**config.mk**
```make
export PLATFORM = asap7
export DESIGN_NAME = regfile_scoreboard
export DESIGN_NICKNAME = d
export VERILOG_FILES = /design/src/rtl/regfile_scoreboard.sv
export SDC_FILE = /design/constraint.sdc
export NUM_CORES = 2
export LEC_CHECK = 0
export CAP_MARGIN = 20
export CORE_UTILIZATION = 60
export CORNER = TC
export DETAILED_ROUTE_END_ITERATION = 10
export DONT_BUFFER_PORTS = 1
export GPL_TIMING_DRIVEN = 0
export HOLD_SLACK_MARGIN = 6.0
export PLACE_DENSITY = 0.82
export SYNTH_ARGS = -nofsm -noshare
export SYNTH_HDL_FRONTEND = slang
export SYNTH_SLANG_ARGS = --single-unit
```
**constraint.sdc**
```tcl
# times in ps, capacitances in fF
create_clock -name clk -period 4800 [get_ports clk]
set_input_delay 480 -clock clk [delete_from_list [all_inputs] [get_ports clk]]
set_output_delay 480 -clock clk [all_outputs]
set_load 2 [all_outputs]
```
**src/rtl/regfile_scoreboard.sv**
```systemverilog
// Multi-read-port integer register file with a per-register scoreboard of
// pending writes. Decode reads operands and busy flags combinationally, issue
// reserves a destination, and writeback fills it and releases the reservation.
module regfile_scoreboard #(
    parameter int N        = 32,
    parameter int DEPTH    = 32,
    parameter int AW       = $clog2(DEPTH),
    parameter int NREAD    = 2,
    parameter int BYPASS   = 1,
    parameter int ZERO_REG = 1
) (
    input  logic                  clk,
    input  logic                  reset,
    input  logic                  write,
    input  logic [AW-1:0]         write_address,
    input  logic [N-1:0]          write_data,
    input  logic                  reserve,
    input  logic [AW-1:0]         reserve_address,
    input  logic [NREAD*AW-1:0]   read_address,
    output logic [NREAD*N-1:0]    read_data,
    output logic [NREAD-1:0]      read_busy,
    output logic [AW:0]           pending_count,
    output logic                  reserve_conflict
);

    // Register 0 is hardwired to zero (and never busy) when ZERO_REG is set.
    function automatic logic is_zero_reg(input logic [AW-1:0] addr);
        return (ZERO_REG != 0) && (addr == {AW{1'b0}});
    endfunction

    logic [N-1:0]     mem_r [DEPTH];
    logic [DEPTH-1:0] busy_r;
    logic [AW:0]      count_r;
    logic             conflict_r;

    logic             wr_en_s;
    logic             rsv_en_s;
    logic             inc_s;
    logic             dec_s;
    logic             conflict_s;

    // Qualify write/reserve and derive the scoreboard count deltas.
    always_comb begin
        wr_en_s    = write && !is_zero_reg(write_address);
        rsv_en_s   = reserve && !is_zero_reg(reserve_address);
        // Only a reserve that sets a previously-clear bit grows the count.
        inc_s      = rsv_en_s && !busy_r[reserve_address];
        // A write releases a reservation unless the same register is re-reserved now.
        dec_s      = wr_en_s && busy_r[write_address]
                     && !(rsv_en_s && (reserve_address == write_address));
        conflict_s = rsv_en_s && busy_r[reserve_address];
    end

    // Register array storage; writeback stores data into the target entry.
    always_ff @(posedge clk or posedge reset) begin
        if (reset) begin
            for (int i = 0; i < DEPTH; i++) begin
                mem_r[i] <= {N{1'b0}};
            end
        end else if (wr_en_s) begin
            mem_r[write_address] <= write_data;
        end
    end

    // Busy bits: writeback clears, reserve sets; reserve is applied last so it wins.
    always_ff @(posedge clk or posedge reset) begin
        if (reset) begin
            busy_r <= {DEPTH{1'b0}};
        end else begin
            if (wr_en_s) begin
                busy_r[write_address] <= 1'b0;
            end
            if (rsv_en_s) begin
                busy_r[reserve_address] <= 1'b1;
            end
        end
    end

    // Pending-write counter and one-cycle re-reservation pulse.
    always_ff @(posedge clk or posedge reset) begin
        if (reset) begin
            count_r    <= {(AW+1){1'b0}};
            conflict_r <= 1'b0;
        end else begin
            count_r    <= count_r + {{AW{1'b0}}, inc_s} - {{AW{1'b0}}, dec_s};
            conflict_r <= conflict_s;
        end
    end

    assign pending_count    = count_r;
    assign reserve_conflict = conflict_r;

    for (genvar k = 0; k < NREAD; k++) begin : g_read
        logic [AW-1:0] addr_s;
        logic [N-1:0]  data_s;
        logic          busy_s;
        logic          hit_s;

        assign addr_s = read_address[k*AW +: AW];

        // Combinational read port with optional same-cycle write forwarding.
        always_comb begin
            hit_s = (BYPASS != 0) && write && (write_address == addr_s);
            if (reset || is_zero_reg(addr_s)) begin
                data_s = {N{1'b0}};
                busy_s = 1'b0;
            end else if (hit_s) begin
                data_s = write_data;
                // The forwarded write satisfies this read unless a newer producer
                // is being issued to the same register this cycle.
                if (rsv_en_s && (reserve_address == addr_s)) begin
                    busy_s = busy_r[addr_s];
                end else begin
                    busy_s = 1'b0;
                end
            end else begin
                data_s = mem_r[addr_s];
                busy_s = busy_r[addr_s];
            end
        end

        assign read_data[k*N +: N] = data_s;
        assign read_busy[k]        = busy_s;
    end

endmodule

```
Yosys cells after proc, flatten, opt, wreduce, memory -nomap -nowiden:

Cells that the tools add are included.

* input port bits: 56
* register bits after elaboration: 1063

* bitwise gates (word level): 6
* equal/unequal tests: 5
* muxes and demuxes: 33
* $lt $le $gt $ge: 10
* $add $sub $neg: 2
* reduce and logical (&&, ||, !) cells: 24

Operator list (number)
* $bwmux W1024: 1
* $mux W32: 11
* $bmux W32 S5: 2
* $demux W32 S5: 1
* $and A32 B32 Y32: 1
* $not A32 Y32: 1
* $or A32 B32 Y32: 1
* $eq A5 B5 Y1: 5
* $lt A5 B6 Y1 const B: 4
* $bmux W1 S5: 4
* $logic_not A5 Y1: 4
* $ge A6 B6 Y1 const B: 3
* $not A5 Y6: 3
* $logic_and A1 B1 Y1: 14
* $mux W1: 12
* $demux W1 S5: 2
* $ge A5 B1 Y1 const B: 2
* $add A6 B1 Y6: 1
* $lt A6 B1 Y1 const B: 1
* $sub A6 B1 Y6: 1
* $logic_not A1 Y1: 4
* $logic_or A1 B1 Y1: 2

Logic depth before layout (Yosys ltp):

* word-level depth: 9
* gate-level depth with buffers: 14

Least setup slack after synthesis:

No wires, ideal clock.

* path type: input to output
* start point: in reset
* end point: out read_busy[0]
* data required time: 4320.0 ps
* arrival time: 4111.8 ps
* stages on the path: 5
* slack: 208.2 ps
* path through: INVx1 -> OA21x2 -> BUFx2 -> AND4x1 -> BUFx2

* word-level cells in the longest chain between the ends: 2

RTL lines
* start: declaration: RTL line 13 `input logic reset,`
* $logic_or A1 B1 Y1: RTL line 104 `if (reset || is_zero_reg(addr_s)) begin`
* $mux W1: RTL line 104
* end: declaration: RTL line 21 `output logic [NREAD-1:0] read_busy,`

No other way between the ends.

Worst setup path in the final report:

* start point: in reset
* end point: out read_data[57]

* word-level cells in the longest chain between the ends: 2

RTL lines
* $logic_or A1 B1 Y1: RTL line 104
* $mux W32: RTL line 104
* end: declaration: RTL line 20 `output logic [NREAD*N-1:0] read_data,`

No other way between the ends.

==> impl_metrics.json <==
{
  "status": "finished, final reports clean",
  "hold_violations": 0,
  "nets": 8716,
  "start_kind": "input port",
  "globalRoutem4Util": 0.274,
  "grt_pass1_vias": 75600,
  "clkLatencyLatePin_ps": 126,
  "cp_max_fo": 58,
  "r2r_cells": 12,
  "cts-root-buf": "BUFx8",
  "power_leakage_uw": 0.744,
  "synth_top_cell_by_area": "DFFASRHQNx1",
  "gr-total-overflow": 0,
  "async_flop_share": 1.00,
  "pin_count": 129,
  "drt-initial-drc-count": 4681,
  "dieArea_mm2": 0.00180,
  "finClkSkew_ps": 7.03,
  "tritoncts": "done",
  "synth-seq-cells": 1030,
  "r2r_end": "pending_count[4]$_DFF_PP0_",
  "holdWs_ps": 58.2,
  "place.gp.congestion": 0.884,
  "post-place-ws_ps": 3425,
  "rsz0062_at_grt": "false",
  "slew_violations": 0,
  "hold_depth": 1,
  "vias_per_cell": 10.7,
  "clk_pin_slew_ps": 17,
  "cts_resized": 0,
  "areaGrowthSynthToFinish_pct": 9.05,
  "syn-mean-instance-area_um2": 0.130,
  "period_needed_ps": 1433,
  "n_antenna_cell": 0,
  "synth_area_um2": 983,
  "cts_max_path_buffers": 3,
  "maxCapViolations": 0,
  "drc": 0,
  "period_share": 0.299,
  "p_total_uw": 873,
  "cp_data_required_time_ps": 4320,
  "htree_num_levels": 2,
  "hold_class": "reg2reg",
  "port_buffers": 0,
  "busiest_layer": "M2",
  "synth_top_area_share": 0.397,
  "fp-row-count": 149,
  "worstMarginPinSlew_ps": 215,
  "worstSetupPathType": "in2out",
  "die_x_um": 42.5,
  "layout-drive-gt1-share": 0.356,
  "gr-usage-m2": 0.514,
  "cts_setup_buffers": 0,
  "place_hpwl_mm": 36.3,
  "wl_m2_mm": 8.99,
  "setup_viol": 0,
  "max_slew_margin": 0.328,
  "synth_ff_type": "DFFASRHQNx1",
  "cts.sinks": 1030,
  "cts_hold_buf": 0,
  "synth_most_common_cell": "NAND2x1",
  "vias": 97300,
  "synth_area_leaders": "DFFASRHQNx1 40%, NAND2x1 13%, OA21x2 12%",
  "endpoint": "read_data[57]",
  "routedWlPerCell_um": 5.24,
  "dr.pass1.iters": 8,
  "syn_inst": 7551,
  "cts_inserted_buffers": 57,
  "crit_start": "reset",
  "reg2reg_from": "busy_r[7]$_DFF_PP0_",
  "drt-total-wl_mm": 47.5,
  "fillCellCount": 8561,
  "fin_ws_ps": 3367,
  "fmax_mhz": 698,
  "vdd_drop_max_v": 0.000444,
  "initial_utilization": 0.604,
  "yosysWarnings": 1,
  "worstPathArrival_ps": 953,
  "m4WireLength_mm": 12.5,
  "synth_cell_types": 38,
  "use_m3": 0.512,
  "ant_nets": 0,
  "die_h_um": 42.5,
  "fp.coreArea_mm2": 0.00163,
  "synthTopCellsByCount": "1479 x NAND2x1, 1118 x OA21x2, 1030 x DFFASRHQNx1, 881 x OA211x2, 736 x BUFx2",
  "seq_area_frac_synth": 0.397,
  "critPathCaptureType": "primary output",
  "grt_pass1_wl_mm": 60.8,
  "grt_max_degree": 61,
  "wl_m3_mm": 18.7,
  "cellPowerDensity_mw_per_mm2": 814,
  "reg2reg_slack_ps": 4345,
  "track_usage": 0.301
}
-- sequential cells by signal (all words and copies together), names as in the netlist --
| register | cells |
|---|---|
| busy_r | 31 |
| pending_count | 6 |
| mem_r | 992 |
| reserve_conflict | 1 |
-- final cells by class --
cell class | instances | area (um2) | area share
inverters | 571 | 25.1 | 0.0234
tie cells | 1030 | 45.1 | 0.0420
flip-flops and latches | 1030 | 390 | 0.364
repair buffers | 20 | 8.63 | 0.00805
clock inverters | 26 | 3.40 | 0.00317
clock buffers | 78 | 21.1 | 0.0196
multi-input cells | 5133 | 506 | 0.472
well taps | 373 | 10.9 | 0.0101
plain buffers | 816 | 61.2 | 0.0571
-- worst max-delay path: stages --
cell and delay, ps:
INVx4 4, BUFx24 26, BUFx24 45, BUFx24 36, BUFx24 39, BUFx16f 34, BUFx24 50, OA21x2 46
BUFx2 39, OA211x2 61
-- logic make-up after synthesis --
| group | after synthesis | share of synthesized area |
|---|---|---|
| compound gates | 2923 | 0.314 |
| flops | 1030 | 0.397 |
| buf+inv | 1387 | 0.0877 |
| fa+ha+maj | 1 | 0.000208 |
| xor+xnor | 28 | 0.00460 |
| simple gates | 2181 | 0.197 |
| other cells | 1 | 0.0000445 |
-- cell usage in the layout (no fill, tap or decap), types with 5 or more instances in the layout --
| cell type | instances |
|---|---|
| XOR2x2 | 8 |
| INVx4 | 9 |
| OA33x2 | 5 |
| AND4x1 | 78 |
| OR4x1 | 32 |
| AO221x1 | 60 |
| INVx3 | 8 |
| XNOR2x2 | 18 |
| NAND2x1 | 1479 |
| OR2x2 | 21 |
| AND3x1 | 55 |
| INVx1 | 565 |
| OA21x2 | 1118 |
| DFFASRHQNx1 | 1030 |
| NOR2x1 | 54 |
| BUFx2 | 740 |
| BUFx10 | 8 |
| OR3x1 | 375 |
| BUFx24 | 19 |
| TIEHIx1 | 1030 |
| AND2x2 | 60 |
| AO32x1 | 60 |
| AO21x1 | 697 |
| OR5x1 | 18 |
| AO33x2 | 35 |
| INVx2 | 5 |
| BUFx4f | 6 |
| BUFx16f | 53 |
| BUFx3 | 67 |
| OAI22x1 | 36 |
| OAI21x1 | 26 |
| BUFx6f | 6 |
| BUFx8 | 14 |
| OA211x2 | 881 |
-- how the worst min path moves through the flow --
stage	startpoint	endpoint
finish	pending_count[5]$_DFF_PP0_	pending_count[5]$_DFF_PP0_
global route	pending_count[5]$_DFF_PP0_	pending_count[5]$_DFF_PP0_
CTS	pending_count[5]$_DFF_PP0_	pending_count[5]$_DFF_PP0_
detailed placement	pending_count[5]$_DFF_PP0_	pending_count[5]$_DFF_PP0_
global placement	pending_count[5]$_DFF_PP0_	pending_count[5]$_DFF_PP0_
floorplan	pending_count[5]$_DFF_PP0_	pending_count[5]$_DFF_PP0_
-- through the flow --
| step | cell area (um2) | setup TNS [ps] | util | instances |
|---|---|---|---|---|
| floorplan | 1030 | 0 | - | 8580 |
| global placement | 1040 | -57951 | 0.639 | 8953 |
| detailed placement | 1050 | 0 | 0.644 | 8973 |
| CTS | 1070 | 0 | 0.659 | 9077 |
| global route | 1070 | 0 | 0.659 | 9077 |
| finish | 1070 | 0 | 0.659 | 9077 |
-- routing by layer --
layer,vias up,share of wire
M5,1091,0.13
M6,82,0.023
M7,-,0.0029
M3,15900,0.39
M2,48300,0.19
M4,4608,0.26
M1,27400,-
-- where the power goes --
group | switching, uW | internal, uW | total, uW
sequential | 50.8 | 305 | 356
clock | 101 | 95.5 | 196
combinational | 161 | 159 | 321
No activity file was read; power rests on OpenSTA's default activity.
